This run uses the IHP SG13G2 PDK with a modified .lib file. The gates' delay, capacitance and power values were changed, so the results differ from those of the original IHP SG13G2. The other PDK files (.lef, .gds, wire RC) are unchanged.

$ cat src/rtl/sdram_arb_pkg.sv
// Shared types and constants for the SDRAM CPU-port arbiter.
// Requester indices, FSM encoding and slot length.
package sdram_arb_pkg;

    localparam int REQ_CPU  = 0;
    localparam int REQ_FDC  = 1;
    localparam int REQ_LD   = 2;
    localparam int SLOT_LEN = 8;

    typedef enum logic [1:0] {
        ST_IDLE,
        ST_WAIT,
        ST_ACTIVE,
        ST_DONE
    } arb_state_t;

    typedef struct packed {
        logic        wr;
        logic [22:0] addr;
        logic [1:0]  bank;
        logic [7:0]  din;
    } req_t;

endpackage

$ cat src/rtl/sdram_port_arb_if.sv
// Requester and controller side signals of the SDRAM port arbiter.
// master: bus logic plus controller; slave: the arbiter.
interface sdram_port_arb_if;

    logic        cpu_req, fdc_req, ld_req;
    logic        cpu_wr, fdc_wr, ld_wr;
    logic [22:0] cpu_addr, fdc_addr, ld_addr;
    logic [1:0]  cpu_bank, fdc_bank, ld_bank;
    logic [7:0]  cpu_din, fdc_din, ld_din;
    logic        cpu_ack, fdc_ack, ld_ack;
    logic [7:0]  rdata;
    logic        clkref;
    logic        oe, we;
    logic [22:0] addr;
    logic [1:0]  bank;
    logic [7:0]  din;
    logic [7:0]  dout;

    modport master (
        output cpu_req, fdc_req, ld_req,
        output cpu_wr, fdc_wr, ld_wr,
        output cpu_addr, fdc_addr, ld_addr,
        output cpu_bank, fdc_bank, ld_bank,
        output cpu_din, fdc_din, ld_din,
        output dout,
        input  cpu_ack, fdc_ack, ld_ack,
        input  rdata, clkref, oe, we,
        input  addr, bank, din
    );

    modport slave (
        input  cpu_req, fdc_req, ld_req,
        input  cpu_wr, fdc_wr, ld_wr,
        input  cpu_addr, fdc_addr, ld_addr,
        input  cpu_bank, fdc_bank, ld_bank,
        input  cpu_din, fdc_din, ld_din,
        input  dout,
        output cpu_ack, fdc_ack, ld_ack,
        output rdata, clkref, oe, we,
        output addr, bank, din
    );

endinterface

$ cat src/rtl/sdram_port_arb_rr_pick2.sv
// Round-robin choice between FDC and loader; owns the rr bit.
// rr flips on every FDC/loader grant, whichever of the two won.
module rr_pick2 (
    input  logic clk,
    input  logic reset,
    input  logic fdc_req,
    input  logic ld_req,
    input  logic adv,
    output logic pick_ld
);

    logic rr;

    always_ff @(posedge clk or posedge reset) begin
        if (reset)
            rr <= 1'b0;
        else if (adv)
            rr <= ~rr;
    end

    always_comb pick_ld = ld_req & (~fdc_req | rr);

endmodule

$ cat src/rtl/sdram_port_arb.sv
// Three-way arbiter for the SDRAM controller's byte-wide CPU port.
// Issues one oe/we strobe per slot and returns data with a 1-cycle ack.
module sdram_port_arb
    import sdram_arb_pkg::*;
#(
    parameter int ISSUE_PH    = 7,
    parameter int CAPTURE_LAT = 10
) (
    input  logic             clk,
    input  logic             reset,
    sdram_port_arb_if.slave  bus
);

    localparam int LCW = $clog2(CAPTURE_LAT);
    localparam logic [LCW-1:0] LC_LAST = LCW'(CAPTURE_LAT - 1);
    localparam logic [2:0]     PH_ISS  = 3'(ISSUE_PH);

    arb_state_t     state;
    logic [2:0]     ph;
    logic [2:0]     ph_nxt;
    logic [LCW-1:0] lc;
    logic [1:0]     win;
    logic           wr_q;
    logic [2:0]     ack;

    req_t       r_cpu, r_fdc, r_ld, g;
    logic [1:0] sel;
    logic       any_req, pick_ld, issue, adv;

    assign r_cpu = '{bus.cpu_wr, bus.cpu_addr, bus.cpu_bank, bus.cpu_din};
    assign r_fdc = '{bus.fdc_wr, bus.fdc_addr, bus.fdc_bank, bus.fdc_din};
    assign r_ld  = '{bus.ld_wr, bus.ld_addr, bus.ld_bank, bus.ld_din};

    assign any_req = bus.cpu_req | bus.fdc_req | bus.ld_req;
    assign issue   = (state == ST_WAIT) && (ph == PH_ISS);
    assign adv     = issue && !bus.cpu_req && any_req;
    assign ph_nxt  = ph + 3'd1;

    rr_pick2 u_rr (
        .clk     (clk),
        .reset   (reset),
        .fdc_req (bus.fdc_req),
        .ld_req  (bus.ld_req),
        .adv     (adv),
        .pick_ld (pick_ld)
    );

    // CPU beats everyone; otherwise the round-robin pick decides.
    always_comb begin
        sel = 2'(REQ_FDC);
        g   = r_fdc;
        if (bus.cpu_req) begin
            sel = 2'(REQ_CPU);
            g   = r_cpu;
        end else if (pick_ld) begin
            sel = 2'(REQ_LD);
            g   = r_ld;
        end
    end

    // clkref is computed from the next phase so it lines up with ph.
    always_ff @(posedge clk or posedge reset) begin
        if (reset) begin
            ph         <= 3'd0;
            bus.clkref <= 1'b0;
        end else begin
            ph         <= ph_nxt;
            bus.clkref <= ~ph_nxt[2];
        end
    end

    always_ff @(posedge clk or posedge reset) begin
        if (reset) begin
            state     <= ST_IDLE;
            lc        <= '0;
            win       <= 2'd0;
            wr_q      <= 1'b0;
            ack       <= 3'b000;
            bus.oe    <= 1'b0;
            bus.we    <= 1'b0;
            bus.rdata <= 8'hFF;
            bus.addr  <= 23'd0;
            bus.bank  <= 2'd0;
            bus.din   <= 8'd0;
        end else begin
            ack <= 3'b000;
            unique case (state)
                ST_IDLE: begin
                    if (any_req)
                        state <= ST_WAIT;
                end
                ST_WAIT: begin
                    if (ph == PH_ISS) begin
                        if (any_req) begin
                            win      <= sel;
                            wr_q     <= g.wr;
                            bus.addr <= g.addr;
                            bus.bank <= g.bank;
                            bus.din  <= g.din;
                            bus.oe   <= ~g.wr;
                            bus.we   <= g.wr;
                            lc       <= '0;
                            state    <= ST_ACTIVE;
                        end else begin
                            state <= ST_IDLE;
                        end
                    end
                end
                ST_ACTIVE: begin
                    lc <= lc + 1'b1;
                    if (lc == LC_LAST) begin
                        if (!wr_q)
                            bus.rdata <= bus.dout;
                        bus.oe <= 1'b0;
                        bus.we <= 1'b0;
                        ack    <= 3'b001 << win;
                        state  <= ST_DONE;
                    end
                end
                ST_DONE: state <= ST_IDLE;
                default: state <= ST_IDLE;
            endcase
        end
    end

    assign bus.cpu_ack = ack[REQ_CPU];
    assign bus.fdc_ack = ack[REQ_FDC];
    assign bus.ld_ack  = ack[REQ_LD];

endmodule

$ cat src/flat_wrapper.sv
// flat-port wrapper written by rule: the top's interface ports become plain ports
module sdram_port_arb_flat import sdram_arb_pkg::*;
#(
    parameter int ISSUE_PH    = 7,
    parameter int CAPTURE_LAT = 10
)
  (clk, reset, bus_cpu_req, bus_fdc_req, bus_ld_req, bus_cpu_wr, bus_fdc_wr, bus_ld_wr, bus_cpu_addr, bus_fdc_addr, bus_ld_addr, bus_cpu_bank, bus_fdc_bank, bus_ld_bank, bus_cpu_din, bus_fdc_din, bus_ld_din, bus_dout, bus_cpu_ack, bus_fdc_ack, bus_ld_ack, bus_rdata, bus_clkref, bus_oe, bus_we, bus_addr, bus_bank, bus_din);
  sdram_port_arb_if bus_i ();
  input  logic clk;
  input  logic reset;
  input wire logic [$bits(bus_i.cpu_req)-1:0] bus_cpu_req;
  input wire logic [$bits(bus_i.fdc_req)-1:0] bus_fdc_req;
  input wire logic [$bits(bus_i.ld_req)-1:0] bus_ld_req;
  input wire logic [$bits(bus_i.cpu_wr)-1:0] bus_cpu_wr;
  input wire logic [$bits(bus_i.fdc_wr)-1:0] bus_fdc_wr;
  input wire logic [$bits(bus_i.ld_wr)-1:0] bus_ld_wr;
  input wire logic [$bits(bus_i.cpu_addr)-1:0] bus_cpu_addr;
  input wire logic [$bits(bus_i.fdc_addr)-1:0] bus_fdc_addr;
  input wire logic [$bits(bus_i.ld_addr)-1:0] bus_ld_addr;
  input wire logic [$bits(bus_i.cpu_bank)-1:0] bus_cpu_bank;
  input wire logic [$bits(bus_i.fdc_bank)-1:0] bus_fdc_bank;
  input wire logic [$bits(bus_i.ld_bank)-1:0] bus_ld_bank;
  input wire logic [$bits(bus_i.cpu_din)-1:0] bus_cpu_din;
  input wire logic [$bits(bus_i.fdc_din)-1:0] bus_fdc_din;
  input wire logic [$bits(bus_i.ld_din)-1:0] bus_ld_din;
  input wire logic [$bits(bus_i.dout)-1:0] bus_dout;
  output wire logic [$bits(bus_i.cpu_ack)-1:0] bus_cpu_ack;
  output wire logic [$bits(bus_i.fdc_ack)-1:0] bus_fdc_ack;
  output wire logic [$bits(bus_i.ld_ack)-1:0] bus_ld_ack;
  output wire logic [$bits(bus_i.rdata)-1:0] bus_rdata;
  output wire logic [$bits(bus_i.clkref)-1:0] bus_clkref;
  output wire logic [$bits(bus_i.oe)-1:0] bus_oe;
  output wire logic [$bits(bus_i.we)-1:0] bus_we;
  output wire logic [$bits(bus_i.addr)-1:0] bus_addr;
  output wire logic [$bits(bus_i.bank)-1:0] bus_bank;
  output wire logic [$bits(bus_i.din)-1:0] bus_din;
  assign bus_i.cpu_req = bus_cpu_req;
  assign bus_i.fdc_req = bus_fdc_req;
  assign bus_i.ld_req = bus_ld_req;
  assign bus_i.cpu_wr = bus_cpu_wr;
  assign bus_i.fdc_wr = bus_fdc_wr;
  assign bus_i.ld_wr = bus_ld_wr;
  assign bus_i.cpu_addr = bus_cpu_addr;
  assign bus_i.fdc_addr = bus_fdc_addr;
  assign bus_i.ld_addr = bus_ld_addr;
  assign bus_i.cpu_bank = bus_cpu_bank;
  assign bus_i.fdc_bank = bus_fdc_bank;
  assign bus_i.ld_bank = bus_ld_bank;
  assign bus_i.cpu_din = bus_cpu_din;
  assign bus_i.fdc_din = bus_fdc_din;
  assign bus_i.ld_din = bus_ld_din;
  assign bus_i.dout = bus_dout;
  assign bus_cpu_ack = bus_i.cpu_ack;
  assign bus_fdc_ack = bus_i.fdc_ack;
  assign bus_ld_ack = bus_i.ld_ack;
  assign bus_rdata = bus_i.rdata;
  assign bus_clkref = bus_i.clkref;
  assign bus_oe = bus_i.oe;
  assign bus_we = bus_i.we;
  assign bus_addr = bus_i.addr;
  assign bus_bank = bus_i.bank;
  assign bus_din = bus_i.din;
  sdram_port_arb #(.ISSUE_PH(ISSUE_PH), .CAPTURE_LAT(CAPTURE_LAT)) u_core (.clk(clk), .reset(reset), .bus(bus_i));
endmodule
$ cat config.mk
export PLATFORM = ihp-sg13g2
export DESIGN_NAME = sdram_port_arb_flat
export DESIGN_NICKNAME = d
export VERILOG_FILES = /design/src/rtl/sdram_arb_pkg.sv /design/src/rtl/sdram_port_arb_if.sv /design/src/rtl/sdram_port_arb_rr_pick2.sv /design/src/rtl/sdram_port_arb.sv /design/src/flat_wrapper.sv
export SDC_FILE = /design/constraint.sdc
export NUM_CORES = 1
export LEC_CHECK = 0
export BUFFER_PORTS_ARGS = -buffer_cell sg13g2_buf_4
export CAP_MARGIN = 20
export CORE_MARGIN = 20
export CORE_UTILIZATION = 34
export CTS_CLUSTER_SIZE = 8
export DETAILED_ROUTE_END_ITERATION = 12
export GPL_ROUTABILITY_DRIVEN = 1
export LIB_FILES = /design/modified/sg13g2_stdcell_typ_1p20V_25C.lib
export PLACE_DENSITY = 0.57
export SLEW_MARGIN = 20
export SYNTH_ARGS = -nofsm -noshare
export SYNTH_HDL_FRONTEND = slang
export SYNTH_SLANG_ARGS = --single-unit
$ cat constraint.sdc
create_clock -name clk -period 1.7 [get_ports clk]
set_input_delay 0.34 -clock clk [delete_from_list [all_inputs] [get_ports clk]]
set_output_delay 0.34 -clock clk [all_outputs]
set_load 0.02 [all_outputs]
$ cat ihp-sg13g2_excerpts/config.mk
# Excerpt of ihp-sg13g2/config.mk
# A value set with ?= is a default, which the design's own settings replace.
export DONT_USE_CELLS += \
sg13g2_lgcp_1 \
sg13g2_sighold \
sg13g2_slgcp_1 \
sg13g2_dfrbp_2
export CORE_MARGIN ?= 17.5
export PLACE_DENSITY ?= 0.65
export MIN_ROUTING_LAYER    ?= Metal2
export MAX_ROUTING_LAYER    ?= Metal5
$ cat ihp-sg13g2_excerpts/tech.lef
# Excerpt of ihp-sg13g2/lef/sg13g2_tech.lef
LAYER Metal1
  TYPE ROUTING ;
  DIRECTION HORIZONTAL ;
  PITCH 0.42 ;
  WIDTH 0.16 ;
END Metal1
LAYER Metal2
  TYPE ROUTING ;
  DIRECTION VERTICAL ;
  PITCH 0.48 ;
  WIDTH 0.20 ;
END Metal2
LAYER Metal3
  TYPE ROUTING ;
  DIRECTION HORIZONTAL ;
  PITCH 0.42 ;
  WIDTH 0.20 ;
END Metal3
LAYER Metal4
  TYPE ROUTING ;
  DIRECTION VERTICAL ;
  PITCH 0.48 ;
  WIDTH 0.20 ;
END Metal4
LAYER Metal5
  TYPE ROUTING ;
  DIRECTION HORIZONTAL ;
  PITCH 0.42 ;
  WIDTH 0.20 ;
END Metal5
# Excerpt of ihp-sg13g2/lef/sg13g2_stdcell.lef
SITE CoreSite
  CLASS CORE ;
  SIZE 0.48 BY 3.78 ;
END CoreSite
$ cat ihp-sg13g2_excerpts/setRC.tcl
# Excerpt of ihp-sg13g2/setRC.tcl
# kohm/um and pF/um, for estimates until the routed wires are extracted.
set_layer_rc -layer Metal2 -resistance 2.53519E-03 -capacitance 1.69121E-04
set_layer_rc -layer Metal3 -resistance 1.54329E-03 -capacitance 1.82832E-04
set_layer_rc -layer Metal4 -resistance 6.31424E-04 -capacitance 1.66454E-04
set_layer_rc -layer Metal5 -resistance 6.84051E-04 -capacitance 8.57431E-05
set_wire_rc -signal -resistance 2.07259E-03 -capacitance 1.73072E-04
set_wire_rc -clock -resistance 2.48603E-03 -capacitance 1.44812E-04
$ cat ihp-sg13g2_excerpts/modified/cells.lib
/* modified .lib: these are not the original PDK's values */
/* An excerpt, not the whole library; the values are the modified ones that the flow read. Cells:
   for some kinds of gate, the type with the most instances after synthesis (run 1). Some cells of
   the worst setup path after layout (run 1) are included. Some of that path's arcs have their delay
   table, with only the index points near the path's slews and loads. Further tables are examples,
   with their first few index points only. Everything else is left out. */
/* /design/modified/sg13g2_stdcell_typ_1p20V_25C.lib (modified) */
library (sg13g2_stdcell_typ_1p20V_25C) {
  delay_model : table_lookup;
  capacitive_load_unit (1,pf);
  leakage_power_unit : "1pW";
  time_unit : "1ns";
  voltage_unit : "1V";
  nom_voltage : 1.2;
  power_lut_template (POWER_7x7ds1) {
    variable_1 : input_transition_time;
    variable_2 : total_output_net_capacitance;
  }
  lu_table_template (TIMING_DELAY_7x7ds1) {
    variable_1 : input_net_transition;
    variable_2 : total_output_net_capacitance;
  }
  power_lut_template (passive_POWER_7x1ds1) {
    variable_1 : input_transition_time;
  }
  cell (sg13g2_a21oi_1) {
    area : 9.072;
    cell_leakage_power : 83.5682;
    pin (Y) {
      direction : "output";
      function : "!((A1*A2)+B1)";
      timing () {
        related_pin : "A1";
        timing_sense : negative_unate;
        timing_type : combinational;
        cell_rise (TIMING_DELAY_7x7ds1) {
          index_1 ("0.0186, 0.0966, 0.174");
          index_2 ("0.001, 0.0234");
          values ( \
            "0.03659, 0.139388", \
            "0.0566653, 0.164706", \
            "0.0676545, 0.185993" \
          );
        }
      }
    }
    pin (A1) {
      direction : "input";
      capacitance : 0.00204947;
      rise_capacitance : 0.00203043;
      fall_capacitance : 0.00206851;
    }
    pin (A2) {
      direction : "input";
      capacitance : 0.00207365;
      rise_capacitance : 0.00210516;
      fall_capacitance : 0.00204215;
    }
    pin (B1) {
      direction : "input";
      capacitance : 0.00195724;
      rise_capacitance : 0.00200518;
      fall_capacitance : 0.0019093;
    }
  }
  cell (sg13g2_and3_1) {
    area : 12.7008;
    cell_leakage_power : 131.996;
    pin (X) {
      direction : "output";
      function : "(A*B*C)";
      timing () {
        related_pin : "B";
        timing_sense : positive_unate;
        timing_type : combinational;
        cell_fall (TIMING_DELAY_7x7ds1) {
          index_1 ("0.0186, 0.0966");
          index_2 ("0.001, 0.0234");
          values ( \
            "0.0597485, 0.112203", \
            "0.0932732, 0.146681" \
          );
        }
      }
      internal_power () {
        related_pin : "C";
        rise_power (POWER_7x7ds1) {
          index_1 ("0.0186, 0.0966");
          index_2 ("0.001, 0.0234");
          values ( \
            "0.0092932, 0.00962559", \
            "0.00909211, 0.00942632" \
          );
        }
      }
    }
    pin (A) {
      direction : "input";
      capacitance : 0.00182572;
      rise_capacitance : 0.00182059;
      fall_capacitance : 0.00183084;
    }
    pin (B) {
      direction : "input";
      capacitance : 0.00181038;
      rise_capacitance : 0.0018407;
      fall_capacitance : 0.00178005;
    }
    pin (C) {
      direction : "input";
      capacitance : 0.00181619;
      rise_capacitance : 0.00185516;
      fall_capacitance : 0.00177721;
    }
  }
  cell (sg13g2_buf_1) {
    area : 7.2576;
    cell_leakage_power : 134.587;
    pin (X) {
      direction : "output";
      function : "A";
      timing () {
        related_pin : "A";
        timing_sense : positive_unate;
        timing_type : combinational;
        cell_rise (TIMING_DELAY_7x7ds1) {
          index_1 ("0.0186, 0.0966, 0.174, 0.3294");
          index_2 ("0.001, 0.0234, 0.039, 0.0648, 0.108");
          values ( \
            "0.0283295, 0.0657295, 0.0905679, 0.131567, 0.200052", \
            "0.0472954, 0.08506, 0.109939, 0.150873, 0.219464", \
            "0.0591592, 0.097344, 0.122176, 0.163179, 0.231678", \
            "0.0757576, 0.115541, 0.140326, 0.181144, 0.249563" \
          );
        }
      }
    }
    pin (A) {
      direction : "input";
      capacitance : 0.00176544;
      rise_capacitance : 0.00178833;
      fall_capacitance : 0.00174256;
    }
  }
  cell (sg13g2_buf_4) {
    area : 14.5152;
    pin (X) {
      direction : "output";
      function : "A";
      timing () {
        related_pin : "A";
        timing_sense : positive_unate;
        timing_type : combinational;
        cell_rise (TIMING_DELAY_7x7ds1) {
          index_1 ("0.0186, 0.0966");
          index_2 ("0.001, 0.0936, 0.156");
          values ( \
            "0.0403917, 0.083489, 0.108582", \
            "0.0641603, 0.107932, 0.132894" \
          );
        }
      }
    }
    pin (A) {
      direction : "input";
      capacitance : 0.00288768;
      rise_capacitance : 0.00301018;
      fall_capacitance : 0.00276519;
    }
  }
  cell (sg13g2_dfrbpq_1) {
    area : 48.9888;
    cell_leakage_power : 617.724;
    pin (Q) {
      direction : "output";
      function : "IQ";
      timing () {
        related_pin : "CLK";
        timing_sense : non_unate;
        timing_type : rising_edge;
        cell_rise (TIMING_DELAY_7x7ds1) {
          index_1 ("0.0186, 0.0966, 0.174");
          index_2 ("0.001, 0.0234, 0.039");
          values ( \
            "0.123486, 0.175029, 0.209249", \
            "0.153168, 0.205165, 0.239476", \
            "0.173446, 0.225348, 0.25965" \
          );
        }
      }
    }
    pin (CLK) {
      direction : "input";
      capacitance : 0.00221574;
      rise_capacitance : 0.00237548;
      fall_capacitance : 0.00202938;
      internal_power () {
        rise_power (passive_POWER_7x1ds1) {
          index_1 ("0.0186, 0.0966");
          values ( \
            "0.0133666, 0.0128992" \
          );
        }
      }
    }
    pin (D) {
      direction : "input";
      capacitance : 0.0011357;
      rise_capacitance : 0.00112762;
      fall_capacitance : 0.00114378;
    }
    pin (RESET_B) {
      direction : "input";
      capacitance : 0.00406933;
      rise_capacitance : 0.00407727;
      fall_capacitance : 0.0040627;
    }
    ff (IQ,IQN) {
      clear : "RESET_B'";
      clocked_on : "CLK";
      next_state : "D";
    }
  }
  cell (sg13g2_inv_1) {
    area : 5.4432;
    cell_leakage_power : 67.4134;
    pin (Y) {
      direction : "output";
      function : "!(A)";
      timing () {
        related_pin : "A";
        timing_sense : negative_unate;
        timing_type : combinational;
        cell_rise (TIMING_DELAY_7x7ds1) {
          index_1 ("0.0186, 0.0966, 0.174");
          index_2 ("0.001, 0.0234, 0.039");
          values ( \
            "0.0123388, 0.0509381, 0.0768822", \
            "0.0239, 0.0764274, 0.103405", \
            "0.0296756, 0.096618, 0.126742" \
          );
        }
      }
    }
    pin (A) {
      direction : "input";
      capacitance : 0.00232263;
      rise_capacitance : 0.00236455;
      fall_capacitance : 0.00228073;
    }
  }
  cell (sg13g2_nand3_1) {
    area : 9.072;
    cell_leakage_power : 53.1827;
    pin (Y) {
      direction : "output";
      function : "!(A*B*C)";
      timing () {
        related_pin : "A";
        timing_sense : negative_unate;
        timing_type : combinational;
        cell_rise (TIMING_DELAY_7x7ds1) {
          index_1 ("0.0186, 0.0966, 0.174");
          index_2 ("0.001, 0.0234");
          values ( \
            "0.0135779, 0.0473752", \
            "0.0261259, 0.070155", \
            "0.0323525, 0.0882572" \
          );
        }
      }
    }
    pin (A) {
      direction : "input";
      capacitance : 0.00287977;
      rise_capacitance : 0.00291574;
      fall_capacitance : 0.0028438;
    }
    pin (B) {
      direction : "input";
      capacitance : 0.00300949;
      rise_capacitance : 0.00311491;
      fall_capacitance : 0.00290407;
    }
    pin (C) {
      direction : "input";
      capacitance : 0.00297917;
      rise_capacitance : 0.00310025;
      fall_capacitance : 0.00285809;
    }
  }
  cell (sg13g2_nor2_1) {
    area : 7.2576;
    cell_leakage_power : 48.0956;
    pin (Y) {
      direction : "output";
      function : "!(A+B)";
    }
    pin (A) {
      direction : "input";
      capacitance : 0.00249336;
      rise_capacitance : 0.00246999;
      fall_capacitance : 0.00251673;
    }
    pin (B) {
      direction : "input";
      capacitance : 0.00239363;
      rise_capacitance : 0.00245407;
      fall_capacitance : 0.00233318;
    }
  }
  cell (sg13g2_nor2b_1) {
    area : 9.072;
    pin (Y) {
      direction : "output";
      function : "!(A+!B_N)";
      timing () {
        related_pin : "B_N";
        timing_sense : positive_unate;
        timing_type : combinational;
        cell_rise (TIMING_DELAY_7x7ds1) {
          index_1 ("0.0186, 0.0966");
          index_2 ("0.0234, 0.039");
          values ( \
            "0.111759, 0.161147", \
            "0.130342, 0.179881" \
          );
        }
      }
    }
    pin (A) {
      direction : "input";
      capacitance : 0.00239725;
      rise_capacitance : 0.00245785;
      fall_capacitance : 0.00233666;
    }
    pin (B_N) {
      direction : "input";
      capacitance : 0.00185806;
      rise_capacitance : 0.00188283;
      fall_capacitance : 0.00183331;
    }
  }
  cell (sg13g2_o21ai_1) {
    area : 9.072;
    cell_leakage_power : 81.0496;
    pin (Y) {
      direction : "output";
      function : "!((A1+A2)*B1)";
      timing () {
        related_pin : "A1";
        timing_sense : negative_unate;
        timing_type : combinational;
        cell_rise (TIMING_DELAY_7x7ds1) {
          index_1 ("0.0186, 0.0966");
          index_2 ("0.001, 0.0234");
          values ( \
            "0.0608258, 0.203501", \
            "0.086767, 0.232989" \
          );
        }
      }
      timing () {
        related_pin : "A2";
        timing_sense : negative_unate;
        timing_type : combinational;
        cell_fall (TIMING_DELAY_7x7ds1) {
          index_1 ("0.0966, 0.174");
          index_2 ("0.001, 0.0234");
          values ( \
            "0.0569347, 0.153554", \
            "0.0684969, 0.179863" \
          );
        }
      }
      internal_power () {
        related_pin : "B1";
        rise_power (POWER_7x7ds1) {
          index_1 ("0.0186, 0.0966, 0.174");
          index_2 ("0.001, 0.0234, 0.039");
          values ( \
            "0.00115651, 0.00150723, 0.00150202", \
            "0.00105178, 0.00134604, 0.00137266", \
            "0.00115304, 0.00124726, 0.00134038" \
          );
        }
      }
    }
    pin (A1) {
      direction : "input";
      capacitance : 0.0030344;
      rise_capacitance : 0.00311776;
      fall_capacitance : 0.00295103;
    }
    pin (A2) {
      direction : "input";
      capacitance : 0.00300654;
      rise_capacitance : 0.00317479;
      fall_capacitance : 0.00283829;
    }
    pin (B1) {
      direction : "input";
      capacitance : 0.00288867;
      rise_capacitance : 0.00296966;
      fall_capacitance : 0.00280768;
    }
  }
  cell (sg13g2_or4_1) {
    area : 14.5152;
    cell_leakage_power : 115.421;
    pin (X) {
      direction : "output";
      function : "(A+B+C+D)";
      timing () {
        related_pin : "A";
        timing_sense : positive_unate;
        timing_type : combinational;
        cell_rise (TIMING_DELAY_7x7ds1) {
          index_1 ("0.0186, 0.0966, 0.174");
          index_2 ("0.001, 0.0234, 0.039");
          values ( \
            "0.035126, 0.0713393, 0.0943155", \
            "0.0575276, 0.0936614, 0.116645", \
            "0.0730075, 0.109783, 0.132684" \
          );
        }
      }
    }
    pin (A) {
      direction : "input";
      capacitance : 0.00238082;
      rise_capacitance : 0.00239294;
      fall_capacitance : 0.00236871;
    }
    pin (B) {
      direction : "input";
      capacitance : 0.00229738;
      rise_capacitance : 0.00232967;
      fall_capacitance : 0.0022651;
    }
    pin (C) {
      direction : "input";
      capacitance : 0.00226724;
      rise_capacitance : 0.00231414;
      fall_capacitance : 0.00222035;
    }
    pin (D) {
      direction : "input";
      capacitance : 0.00219171;
      rise_capacitance : 0.00228764;
      fall_capacitance : 0.00209577;
    }
  }
  cell (sg13g2_xor2_1) {
    area : 14.5152;
    cell_leakage_power : 120.131;
    pin (X) {
      direction : "output";
      function : "(A^B)";
      timing () {
        related_pin : "A";
        timing_sense : non_unate;
        timing_type : combinational;
        cell_rise (TIMING_DELAY_7x7ds1) {
          index_1 ("0.0186, 0.0966, 0.174");
          index_2 ("0.001, 0.0234");
          values ( \
            "0.038172, 0.123934", \
            "0.0567707, 0.145449", \
            "0.0681525, 0.16356" \
          );
        }
      }
    }
    pin (A) {
      direction : "input";
      capacitance : 0.00603253;
      rise_capacitance : 0.00610433;
      fall_capacitance : 0.00596072;
    }
    pin (B) {
      direction : "input";
      capacitance : 0.00539239;
      rise_capacitance : 0.00547761;
      fall_capacitance : 0.00530717;
    }
  }
}
Results with the modified .lib:
Use of the excerpt's cells after synthesis (run 1)
Instances and area
  o21ai_1: number 65, area of all instances 589.7 um^2
  dfrbpq_1: number 60, area of all instances 2939.3 um^2
  and3_1: number 33, area of all instances 419.1 um^2
  a21oi_1: number 28, area of all instances 254.0 um^2
  nor2_1: number 25, area of all instances 181.4 um^2
  nand3_1: number 24, area of all instances 217.7 um^2
  inv_1: number 20, area of all instances 108.9 um^2
  nor2b_1: number 18, area of all instances 163.3 um^2
  buf_1: number 15, area of all instances 108.9 um^2
  xor2_1: number 2, area of all instances 29.0 um^2
  buf_4: number 1, area of all instances 14.5 um^2
  or4_1: number 1, area of all instances 14.5 um^2
  types not in the excerpt (16): number 77, area of all instances 812.7 um^2
  total: number 369, area of all instances 5853.1 um^2

Slew, load and delay along the final worst setup path (run 1)
Loads are pin plus wire capacitance. Wire resistance can move a delay away from a plain table lookup.
Launch
  path kind: input port to flip-flop
  input arrival: 0.3400 ns
Arc by arc
  buf_4: timing arc A to X, transitions rise to rise, wire delay to the input 0.0002 ns, input slew 0.0003 ns, output load 0.0198 pF, arc delay 0.0435 ns
  nor2b_1: timing arc B_N to Y, transitions rise to rise, wire delay to the input 0.0002 ns, input slew 0.0200 ns, output load 0.0373 pF, arc delay 0.1556 ns
  buf_1: timing arc A to X, transitions rise to rise, wire delay to the input 0.0011 ns, input slew 0.1744 ns, output load 0.0269 pF, arc delay 0.1029 ns
  buf_1: timing arc A to X, transitions rise to rise, wire delay to the input 0.0002 ns, input slew 0.0664 ns, output load 0.0446 pF, arc delay 0.1109 ns
  o21ai_1: timing arc A2 to Y, transitions rise to fall, wire delay to the input 0.0008 ns, input slew 0.1063 ns, output load 0.0026 pF, arc delay 0.0656 ns
  and3_1: timing arc B to X, transitions fall to fall, wire delay to the input 0.0000 ns, input slew 0.0402 ns, output load 0.0062 pF, arc delay 0.0813 ns
  o21ai_1: timing arc A1 to Y, transitions fall to rise, wire delay to the input 0.0001 ns, input slew 0.0282 ns, output load 0.0031 pF, arc delay 0.0772 ns
End of the path
  arrival time: 0.9796 ns
  required time: 1.7519 ns
  setup slack: 0.7724 ns

Results with the modified .lib:
==> impl_summary.log, run 1 <==
[metrics] final max-slew violation count: 0
[metrics] delay contributed by the slowest stage of the critical path: between 0.15 and 0.2 ns
[metrics] ratio of cells with drive above 1 in the final layout: between 30% and 40%
[metrics] final sum of negative setup slack: 0 ns
[metrics] most frequent cells in the layout: 162 x sg13g2_buf_4, 65 x sg13g2_o21ai_1, 60 x sg13g2_dfrbpq_1
[metrics] Min Clock Period, post-route: just over 0.9 ns
[metrics] Seq cells post-synth: 60
[metrics] unrepaired setup endpoints after global routing: false
[metrics] Leak: about 500 nW
[metrics] register area share after synthesis: about 50%
[metrics] grt ovf: 0
[metrics] number of ports placed on the die boundary: approximately 160
[metrics] Inserted Clock Buffers: 17
[metrics] kind of start point of the critical path: input pin
[metrics] vertical die dimension: roughly 170 µm
[metrics] startpoint of the worst setup timing path: bus_fdc_req
[metrics] maximum VDD drop: 0.0201 V
[metrics] switch share: a little under a quarter
[metrics] Cells after DPL: 545
[metrics] Avg Cell Area, Syn: between 15 and 20 µm²
[metrics] detail-routed net length per standard cell: 29.0 µm
[metrics] number of distinct library cell variants in the gate-level netlist after synthesis: 28
[metrics] power after layout: ~5.6 mW
[metrics] nature of the critical path endpoint: flop
[metrics] data required time of the critical path: about 1.8 ns
[metrics] type of the most critical hold path: reg2reg
[metrics] area of the placeable core: roughly 17,000 µm²
[metrics] area growth from synthesis to final layout: 48.0%
[metrics] worst r2r src: u_core.ph[0]$_DFF_PP0_
[metrics] Max Cap Violations: 0
[metrics] initial antenna violation count: 0
[metrics] total global routing track utilization: roughly 7.8%
[metrics] Slowest cell on crit path: sg13g2_nor2b_1
[metrics] TritonCTS clock tree: done
[metrics] flop-to-flop setup slack: roughly 0.79 ns
[metrics] vias after detailed routing: about 3,200
[metrics] Die Wd: 171 µm
[metrics] Rel. slew slack: ~93%
[metrics] status: complete, but fails checks
[metrics] actual transition at the worst max-transition pin: approximately 0.17 ns
[metrics] total die area: roughly 29,000 µm²
[metrics] critical-path cell list: buf_4 > nor2b_1 > buf_1 > buf_1 > o21ai_1 > and3_1 > o21ai_1
[metrics] Hold Path Sink: u_core.bus.we$_DFFE_PP0P_
[metrics] setup violation total in the final timing report: 0
[metrics] syn nets: a little under 500
[metrics] buffer and inverter count on the worst path: 3
[metrics] top cell type's share of synthesized area: between 50 and 60%
[metrics] Mapped Area: around 5900 µm²
[metrics] Fmax achieved: about 1100 MHz
[metrics] Final Hold Vio Count: 0
[metrics] input/output buffers: ~160
[metrics] final worst clock skew: 0.00163 ns
[metrics] switching power of the nets: roughly 1.3 mW
[metrics] capturing point of the worst reg2reg path: u_core.bus.addr[16]$_DFFE_PP0P_
[metrics] hpwl dp: 13,800 µm
[metrics] H-tree depth: 4
[metrics] Initial Utilization: roughly a third
[metrics] number of tap cells added at floorplan: 0
[metrics] global-route wire length before repair: 24,600 µm
[metrics] power density over the cells: ~640 nW/µm²
[metrics] starting DRC count in detailed routing: around 160
[metrics] clk slew on worst S/H paths: 0.01 ns
[metrics] period utilisation layout: between 50 and 60%
[metrics] drt first pass iters: 4
[metrics] row cnt: 34
[metrics] maximum number of pins on one net before global-route repair: 17
[metrics] path type of the worst setup path: in2reg
[metrics] number of cells traversed by the worst register-to-register path: 7
[metrics] hold buffer count at cts: 0
[metrics] Post-synth top flop: sg13g2_dfrbpq_1
[metrics] most area-hungry cell type in the Yosys netlist: sg13g2_dfrbpq_1
[metrics] count of antenna diodes in the layout: 0
[metrics] cells after synthesis: roughly 370
[metrics] number of global-route vias before repair: approximately 3,500
[metrics] internal power of the cells: 4.31 mW
[metrics] core occupancy in the finished layout: between 50 and 60%
[metrics] combinational group share of total power: 23.9%
[metrics] post-cts repair resize count: 0
[metrics] clock network power share: between 10% and 20%
[metrics] CTS sink cnt: 60
[metrics] total number of cells along the worst setup path: 7
[metrics] cell count of the worst hold path: 2
[metrics] worst-path maximum fanout: 8
[metrics] Min Hold Slack: about 0.20 ns
[metrics] number of buffers on the longest clock path: 2
[metrics] violated checks: fanout limit
[metrics] largest cells by area after synthesis: sg13g2_dfrbpq_1 50%, sg13g2_o21ai_1 10%, sg13g2_and3_1 7.2%
[metrics] fill cell count: 983
[metrics] root buffer selected by CTS: sg13g2_buf_4
[metrics] count of non-filler cells in the finished layout: 566
[metrics] pins over their fanout limit: 1
[metrics] total detailed-routing wirelength: ~16,000 µm
[metrics] source of the worst hold timing path: u_core.bus.we$_DFFE_PP0P_
[metrics] DRC violations left: 0
[metrics] cell family contributing the most delay on the critical path: buffers and inverters
[metrics] setup repair bufs after CTS: 0
[metrics] Antenna Nets Post-Route: 0
[metrics] warnings from Yosys: 1
[metrics] most common cell after layout, fill and taps aside: sg13g2_buf_4
[metrics] sequential power share: between 60% and 70%
[metrics] Vias per Instance: approximately 5.7
[metrics] fin nets: roughly 680
[metrics] clock latency on the worst-skew pair: roughly 0.15 ns
[metrics] worst path arrival time: slightly below 1 ns
[metrics] GPL Wtd Cong: around 0.61
## worst reg2reg max path: stages, from the launching register on
cell,delay [ns]
sg13g2_dfrbpq_1,0.16
sg13g2_nand3_1,0.11
sg13g2_nor4_2,0.12
sg13g2_buf_1,0.09
sg13g2_buf_1,0.08
sg13g2_buf_1,0.11
sg13g2_o21ai_1,0.06
sg13g2_o21ai_1,0.08
## metal layers
metal,vias to the layer above,wire [µm],track usage (%)
Metal5,-,0,0
Metal4,0,307,0
Metal3,37,7900,12.8
Metal2,1468,8200,18.8
Metal1,1733,-,-
## cell usage after synthesis (2+ instances only)
cell,count
sg13g2_a21oi_1,28
sg13g2_a221oi_1,15
sg13g2_xor2_1,2
sg13g2_nand3_1,24
sg13g2_o21ai_1,65
sg13g2_and2_1,2
sg13g2_dfrbpq_1,60
sg13g2_inv_1,20
sg13g2_and3_1,33
sg13g2_nor2_1,25
sg13g2_nor3_1,4
sg13g2_buf_2,14
sg13g2_a22oi_1,3
sg13g2_buf_1,15
sg13g2_nor2b_1,18
sg13g2_nor4_2,2
sg13g2_nand2b_1,6
sg13g2_nand2_1,23
## power by group through the flow
stage                     Sequential [mW]  Clock [mW]  Combinational [mW]
final                                3.35       0.894                1.34
after global routing                 3.40       0.984                1.48
after CTS                            3.36       0.924                1.37
after detailed placement             3.36           0                1.37
after global placement               3.35           0                1.36
after floorplan                      3.53           0               0.438
## flip-flops by register name (all words and copies together), names as in the netlist, 2 cells and up
register and count:
u_core.bus.addr 23, u_core.bus.din 8, u_core.bus.rdata 8, u_core.lc 4, u_core.ack 3, u_core.ph 3
u_core.bus.bank 2, u_core.state 2, u_core.win 2
## layout make-up
| class | instances | area, µm² | share of cell area, % |
|---|---|---|---|
| sequential | 60 | 2940 | 33.9 |
| timing repair buffer | 207 | 2670 | 30.8 |
| multi-input combinational | 258 | 2530 | 29.2 |
| clock buffer | 17 | 392 | 4.52 |
| inverter | 20 | 109 | 1.26 |
| clock inverter | 4 | 21.8 | 0.251 |
## worst max-delay path by stage
stage | slack, ns | end
2_1_floorplan | 0.72 | u_core.ack[0]$_DFF_PP0_
3_3_place_gp | 0.65 | u_core.bus.addr[20]$_DFFE_PP0P_
3_5_place_dp | 0.62 | u_core.bus.addr[20]$_DFFE_PP0P_
4_1_cts | 0.78 | u_core.bus.addr[20]$_DFFE_PP0P_
5_1_grt | 0.69 | u_core.bus.addr[16]$_DFFE_PP0P_
6_report | 0.77 | u_core.bus.addr[19]$_DFFE_PP0P_
## logic make-up (layout without fill, tap and decap cells)
family	Yosys count	count (layout)	share of synthesized area, %
AO/OA/AOI/OAI	112	112	18.9
XOR/XNOR	3	3	0.744
buffers and inverters	51	248	6.54
flip-flops	60	60	50.2
AND/OR/NAND/NOR	143	143	23.6
## per-stage QoR
stage | setup slack (ns) | instance area, µm²
after floorplan | 0.720 | 5850
after global placement | 0.648 | 8250
after detailed placement | 0.623 | 8250
after CTS | 0.784 | 8670
after global routing | 0.686 | 8670
final | 0.772 | 8670
(Power assumes the default switching activity.)
==> run 2, diff against run 1 <==
--- a/config.mk
+++ b/config.mk
@@ -13,7 +13,7 @@
 export DETAILED_ROUTE_END_ITERATION = 12
 export GPL_ROUTABILITY_DRIVEN = 1
 export LIB_FILES = /design/modified/sg13g2_stdcell_typ_1p20V_25C.lib
-export PLACE_DENSITY = 0.57
+export PLACE_DENSITY = 0.6
 export SLEW_MARGIN = 20
 export SYNTH_ARGS = -nofsm -noshare
 export SYNTH_HDL_FRONTEND = slang
==> constraint.sdc (replaced) <==
create_clock -name clk -period 0.8 [get_ports clk]
set_input_delay 0.16 -clock clk [delete_from_list [all_inputs] [get_ports clk]]
set_output_delay 0.16 -clock clk [all_outputs]
set_load 0.02 [all_outputs]
Results with the modified .lib:
==> run 2 against run 1 <==
Net effect:
- first-iteration DRC count fell by 8.2%
- sequential share of layout area fell by 0.36 points
- die area did not move
- non-clock buffer count is 10 higher
- critical path type is now reg2reg
- combinational power rose by 110%
- register-to-register slack worse by 0.73 ns
- the flow still finishes with violations (fanout limit)
- global-route usage grew 0.11 points
- power increased by 110%
==> impl_summary.log, run 2 (synthesis results as in run 1) <==
[metrics] clock latency on the worst-skew pair: approximately 0.16 ns
[metrics] starting DRC count in detailed routing: around 150
[metrics] path type of the worst setup path: reg2reg
[metrics] count of non-filler cells in the finished layout: ~580
[metrics] TritonCTS clock tree: done
[metrics] sequential power share: 60.1%
[metrics] number of tap cells added at floorplan: 0
[metrics] vertical die dimension: approximately 170 µm
[metrics] hpwl dp: ~14,000 µm
[metrics] root buffer selected by CTS: sg13g2_buf_4
[metrics] pins over their fanout limit: 1
[metrics] number of ports placed on the die boundary: between 150 and 200
[metrics] actual transition at the worst max-transition pin: around 0.15 ns
[metrics] detailed-routed wire length on Metal3: 7760 µm
[metrics] hold buffer count at cts: 0
[metrics] total die area: 29,300 µm²
[metrics] amount of wire on Metal4 after detailed routing: 271 µm
[metrics] Slowest cell on crit path: sg13g2_dfrbpq_1
[metrics] total detailed-routing wirelength: roughly 16,000 µm
[metrics] switching power of the nets: approximately 2.7 mW
[metrics] number of global-route vias before repair: roughly 3,600
[metrics] final worst clock skew: roughly 0.0026 ns
[metrics] Vias per Instance: 5.83
[metrics] core occupancy in the finished layout: between 50% and 60%
[metrics] worst path arrival time: ~0.80 ns
[metrics] register with the highest flop count: u_core.bus.addr
[metrics] maximum number of pins on one net before global-route repair: 17
[metrics] largest registers in the final layout: u_core.bus.addr (23), u_core.bus.din (8), u_core.bus.rdata (8)
[metrics] switch share: between 20 and 25%
[metrics] worst-path maximum fanout: 8
[metrics] Fmax achieved: about 1300 MHz
[metrics] Min Clock Period, post-route: roughly 0.74 ns
[metrics] fin nets: slightly below 700
[metrics] type of the most critical hold path: in2reg
[metrics] length of routed wiring on Metal2: around 8400 µm
[metrics] kind of start point of the critical path: flop
[metrics] clk slew on worst S/H paths: 0.01 ns
[metrics] H-tree depth: 4
[metrics] global-route wire length before repair: 25,200 µm
[metrics] critical-path cell list: nand2b_1 > buf_1 > and3_1 > a221oi_1 > a21oi_1
[metrics] Max Cap Violations: 0
[metrics] most frequent cells in the layout: 162 x sg13g2_buf_4, 65 x sg13g2_o21ai_1, 60 x sg13g2_dfrbpq_1
[metrics] nature of the critical path endpoint: flop
[metrics] worst-case setup slack after placement: approximately 0.028 ns
[metrics] unrepaired setup endpoints after global routing: false
[metrics] setup violation total in the final timing report: 0
[metrics] Initial Utilization: a little over a third
[metrics] clock network power share: between 10% and 20%
[metrics] Die Wd: about 170 µm
[metrics] number of buffers on the longest clock path: 2
[metrics] period utilisation layout: 92.7%
[metrics] Inserted Clock Buffers: 17
[metrics] final max-slew violation count: 0
[metrics] GPL Wtd Cong: 0.597
[metrics] post-cts repair resize count: 0
[metrics] flip-flop count of the largest register, all copies and words added: 23
[metrics] internal power of the cells: 9.18 mW
[metrics] detail-routed net length per standard cell: 28.5 µm
[metrics] vias after detailed routing: about 3,400
[metrics] final sum of negative setup slack: 0 ns
[metrics] status: complete, but fails checks
[metrics] ratio of cells with drive above 1 in the final layout: 33.7%
[metrics] Rel. slew slack: between 90% and 100%
[metrics] maximum VDD drop: about 0.015 V
[metrics] drt first pass iters: 4
[metrics] delay contributed by the slowest stage of the critical path: 0.15 ns
[metrics] input/output buffers: approximately 160
[metrics] Final Hold Vio Count: 0
[metrics] Cells after DPL: approximately 550
[metrics] row cnt: 34
[metrics] DRC violations left: 0
[metrics] count of antenna diodes in the layout: 0
[metrics] total global routing track utilization: between 7 and 8%
[metrics] Final WS setup: 0.0582 ns
[metrics] CTS sink cnt: 60
[metrics] grt ovf: 0
[metrics] initial antenna violation count: 0
[metrics] Antenna Nets Post-Route: 0
[metrics] most common cell after layout, fill and taps aside: sg13g2_buf_4
[metrics] combinational group share of total power: 24.0%
[metrics] highest metal layer with signal wires: Metal4
[metrics] Leak: roughly 500 nW
[metrics] violated checks: fanout limit
[metrics] power density over the cells: approximately 1400 nW/µm²
[metrics] fill cell count: around 1,000
[metrics] data required time of the critical path: 0.86 ns
[metrics] area growth from synthesis to final layout: 49.6%
[metrics] area of the placeable core: around 17,000 µm²
[run 2: changes by cell type in the layout (fill, tap and decap cells not counted)]
cell          change
sg13g2_buf_1      -1
sg13g2_buf_2     +11
[run 2: stage by stage]
stage	area [µm²]	hold WS, ns	power [mW]
4_1_cts	8740	0.0861	12.0
6_report	8760	0.0965	11.9
2_1_floorplan	5850	0.186	8.44
3_3_place_gp	8330	0.201	10.0
5_1_grt	8760	0.0750	12.5
3_5_place_dp	8330	0.203	10.1
[run 2: layout make-up]
| type | instances | area [µm²] | share of cell area [%] |
|---|---|---|---|
| multi-input cells | 258 | 2530 | 28.9 |
| clock buffers | 17 | 392 | 4.47 |
| clock inverters | 4 | 21.8 | 0.249 |
| inverters | 20 | 109 | 1.24 |
| repair buffers | 217 | 2770 | 31.6 |
| flip-flops and latches | 60 | 2940 | 33.6 |
[run 2: power groups by stage]
stage               sequential (mW)  combinational, mW  clock (mW)
detailed placement             7.16               2.90           0
global route                   7.24               3.17        2.06
CTS                            7.15               2.91        1.93
finish                         7.13               2.85        1.88
floorplan                      7.51              0.931           0
global placement               7.14               2.87           0
[run 2: final timing paths]
kind                                                  from  slack [ns]                              end  cells after the start
setup / recovery                u_core.u_rr.rr$_DFFE_PP0P_        0.06    u_core.bus.din[1]$_DFFE_PP0P_                      5
hold / removal                                 bus_dout[3]         0.1  u_core.bus.rdata[3]$_DFFE_PP1P_                      2
setup reg to reg                u_core.u_rr.rr$_DFFE_PP0P_        0.06    u_core.bus.din[1]$_DFFE_PP0P_                      5
hold reg to reg            u_core.bus.rdata[2]$_DFFE_PP1P_        0.20  u_core.bus.rdata[2]$_DFFE_PP1P_                      2
max in group asynchronous                            reset        0.39  u_core.bus.addr[14]$_DFFE_PP0P_                      4
min in group asynchronous                            reset        0.18    u_core.bus.din[6]$_DFFE_PP0P_                      2
[run 2: routing by layer]
| metal | up-vias | GRT usage, % |
|---|---|---|
| Metal2 | 1543 | 19.2 |
| Metal3 | 59 | 12.9 |
| Metal4 | 0 | 0 |
| Metal5 | - | 0 |
| Metal1 | 1758 | - |
[run 2: critical path: cells and delay by family, from the launching register on]
kind	cells	cell delay [ns]
AND/OR/NAND/NOR	2	0.22
buffers and inverters	1	0.09
flip-flops	1	0.15
AO/OA/AOI/OAI	2	0.19
[run 2: timing repair]
| action | 4_1_cts | 5_1_grt |
|---|---|---|
| endpoints found under the setup margin | 0 | 2 |
| hold endpoints to repair | 0 | 0 |
| setup buffers | 0 | 2 |
==> run 3, diff against run 2 <==
--- a/config.mk
+++ b/config.mk
@@ -5,15 +5,16 @@
 export SDC_FILE = /design/constraint.sdc
 export NUM_CORES = 1
 export LEC_CHECK = 0
-export BUFFER_PORTS_ARGS = -buffer_cell sg13g2_buf_4
 export CAP_MARGIN = 20
 export CORE_MARGIN = 20
 export CORE_UTILIZATION = 34
 export CTS_CLUSTER_SIZE = 8
 export DETAILED_ROUTE_END_ITERATION = 12
+export DONT_BUFFER_PORTS = 1
 export GPL_ROUTABILITY_DRIVEN = 1
 export LIB_FILES = /design/modified/sg13g2_stdcell_typ_1p20V_25C.lib
-export PLACE_DENSITY = 0.6
+export PLACE_DENSITY = 0.48
+export SETUP_SLACK_MARGIN = 0.2
 export SLEW_MARGIN = 20
 export SYNTH_ARGS = -nofsm -noshare
 export SYNTH_HDL_FRONTEND = slang
Results with the modified .lib:
==> run 3 against run 2 <==
Net effect:
- the flow still finishes with violations (fanout limit)
- cell count down 24%
- sequential power up 9.3%
- cell area is 18% lower
- clock-buffer cell count stayed put
- non-clock buffer count is 139 lower
- clock skew about the same
- largest cell class unchanged
- largest power group unchanged
==> impl_summary.log, run 3 (synthesis results as in run 1) <==
[metrics] initial antenna violation count: 0
[metrics] vertical die dimension: 171 µm
[metrics] Initial Utilization: between 30% and 40%
[metrics] Fmax achieved: between 1500 and 2000 MHz
[metrics] input/output buffers: 0
[metrics] area of the placeable core: 16,800 µm²
[metrics] worst-path maximum fanout: 5
[metrics] total detailed-routing wirelength: 15,300 µm
[metrics] drt first pass iters: 4
[metrics] Final Hold Vio Count: 0
[metrics] pins over their fanout limit: 1
[metrics] type of the most critical hold path: in2reg
[metrics] count of antenna diodes in the layout: 0
[metrics] violated checks: fanout limit
[metrics] Antenna Nets Post-Route: 0
[metrics] H-tree depth: 4
[metrics] grt ovf: 0
[metrics] worst path arrival time: roughly 0.7 ns
[metrics] total die area: between 20,000 and 30,000 µm²
[metrics] data required time of the critical path: a little under 0.9 ns
[metrics] register with the highest flop count: u_core.bus.addr
[metrics] Die Wd: 171 µm
[metrics] number of buffers on the longest clock path: 2
[metrics] ratio of cells with drive above 1 in the final layout: between 20% and 30%
[metrics] count of non-filler cells in the finished layout: 437
[metrics] final max-slew violation count: 0
[metrics] most common cell after layout, fill and taps aside: sg13g2_o21ai_1
[metrics] GPL Wtd Cong: just over 0.6
[metrics] DRC violations left: 0
[metrics] power density over the cells: approximately 1600 nW/µm²
[metrics] vias after detailed routing: roughly 2,800
[metrics] maximum number of pins on one net before global-route repair: 39
[metrics] root buffer selected by CTS: sg13g2_buf_4
[metrics] clock latency on the worst-skew pair: around 0.16 ns
[metrics] flip-flop count of the largest register, all copies and words added: 23
[metrics] unrepaired setup endpoints after global routing: true
[metrics] fill cell count: ~1,000
[metrics] most frequent cells in the layout: 65 x sg13g2_o21ai_1, 55 x sg13g2_dfrbpq_1, 40 x sg13g2_buf_1
[metrics] Leak: roughly 550 nW
[metrics] final worst clock skew: 0.00274 ns
[metrics] status: complete, but fails checks
[metrics] actual transition at the worst max-transition pin: 0.149 ns
[metrics] TritonCTS clock tree: done
[metrics] number of tap cells added at floorplan: 0
[metrics] detail-routed net length per standard cell: between 30 and 40 µm
[metrics] hpwl dp: approximately 12,000 µm
[metrics] clk slew on worst S/H paths: 0.01 ns
[metrics] fin nets: 550
[metrics] Min Clock Period, post-route: 0.630 ns
[metrics] maximum VDD drop: 0.0170 V
[metrics] nature of the critical path endpoint: flop
[metrics] Vias per Instance: about 6.4
[metrics] setup violation total in the final timing report: 0
[metrics] global-route wire length before repair: between 20,000 and 25,000 µm
[metrics] path type of the worst setup path: reg2reg
[metrics] starting DRC count in detailed routing: around 150
[metrics] largest registers in the final layout: u_core.bus.addr (23), u_core.bus.din (8), u_core.bus.rdata (8)
[metrics] Inserted Clock Buffers: 17
[metrics] number of ports placed on the die boundary: 162
[metrics] number of global-route vias before repair: about 2,800
[metrics] row cnt: 34
[metrics] Rel. slew slack: between 90% and 100%
[metrics] area growth from synthesis to final layout: 22.9%
[metrics] kind of start point of the critical path: flop
[metrics] final sum of negative setup slack: 0 ns
[metrics] flop-to-flop setup slack: approximately 0.17 ns
[metrics] total global routing track utilization: around 7%
[metrics] period utilisation layout: roughly 79%
[metrics] Cells after DPL: between 300 and 400
[metrics] Max Cap Violations: 0
[metrics] CTS sink cnt: 60
## run 3: changes by cell type in the layout (fill, tap and decap cells not counted), moves of 5 or more
cell and delta:
sg13g2_a21oi_1 -11, sg13g2_a21oi_2 +11, sg13g2_buf_16 +7, sg13g2_buf_2 +5, sg13g2_buf_4 -158, sg13g2_buf_8 +11
sg13g2_dfrbpq_1 -5, sg13g2_dfrbpq_2 +5, sg13g2_nand2_1 -7, sg13g2_nand2_2 +7, sg13g2_nor2_1 -6, sg13g2_nor2_2 +6
## run 3: area by class of cell
| class | instances | area, µm² | share of cell area [%] |
|---|---|---|---|
| flip-flops and latches | 60 | 2950 | 41.0 |
| multi-input cells | 258 | 2650 | 36.9 |
| repair buffers | 78 | 1070 | 14.8 |
| clock buffers | 17 | 392 | 5.45 |
| inverters | 20 | 111 | 1.54 |
| clock inverters | 4 | 21.8 | 0.303 |
## run 3: metrics by stage
step	area [µm²]	util, %	worst slack [ns]	power (mW)	hold WS, ns
after floorplan	5860	-	0.191	8.44	0.186
after global placement	5950	35.3	0.100	8.98	0.200
after detailed placement	5950	35.3	0.0747	9.01	0.202
after CTS	6850	40.6	0.162	11.2	0.0466
after global routing	7190	42.7	0.124	11.7	0.0340
final	7190	42.7	0.170	11.2	0.0534
## run 3: report_power, final
group	total (mW)	switching, mW	internal (mW)
clock	1.94	0.782	1.16
sequential	7.79	1.06	6.73
combinational	1.50	0.790	0.714
total	11.2	2.63	8.60
## run 3: path summary, 6_finish.rpt
kind	from	to	cells past startpoint
worst min register to register	u_core.bus.rdata[5]$_DFFE_PP1P_	u_core.bus.rdata[5]$_DFFE_PP1P_	2
max in group asynchronous	reset	u_core.bus.din[6]$_DFFE_PP0P_	3
worst min-delay path	bus_dout[6]	u_core.bus.rdata[6]$_DFFE_PP1P_	1
worst max register to register	u_core.ph[2]$_DFF_PP0_	u_core.lc[2]$_DFFE_PP0P_	8
worst max-delay path	u_core.ph[2]$_DFF_PP0_	u_core.lc[2]$_DFFE_PP0P_	8
min in group asynchronous	reset	u_core.bus.oe$_DFFE_PP0P_	2
## run 3: worst max-delay path, cell delays in order (launching register included)
cell and delay (ns):
sg13g2_dfrbpq_1 0.13, sg13g2_nand3_1 0.06, sg13g2_buf_2 0.05, sg13g2_or4_1 0.12, sg13g2_buf_2 0.05, sg13g2_buf_8 0.04
sg13g2_buf_1 0.03, sg13g2_a21oi_2 0.04, sg13g2_nor2_1 0.02
## run 3: per-layer routing
layer	up-vias	track usage (%)	wire length [µm]
Metal1	1477	-	-
Metal2	1308	16.3	7720
Metal3	28	11.7	7410
Metal4	2	0	136
Metal5	-	0	1
## run 3: repair_timing
action	CTS	global route
gates resized for setup	54	39
setup endpoints to repair	47	51
endpoints found under the hold margin	0	0
pin swaps	31	16
setup buffers	15	15
hold buffers	0	0
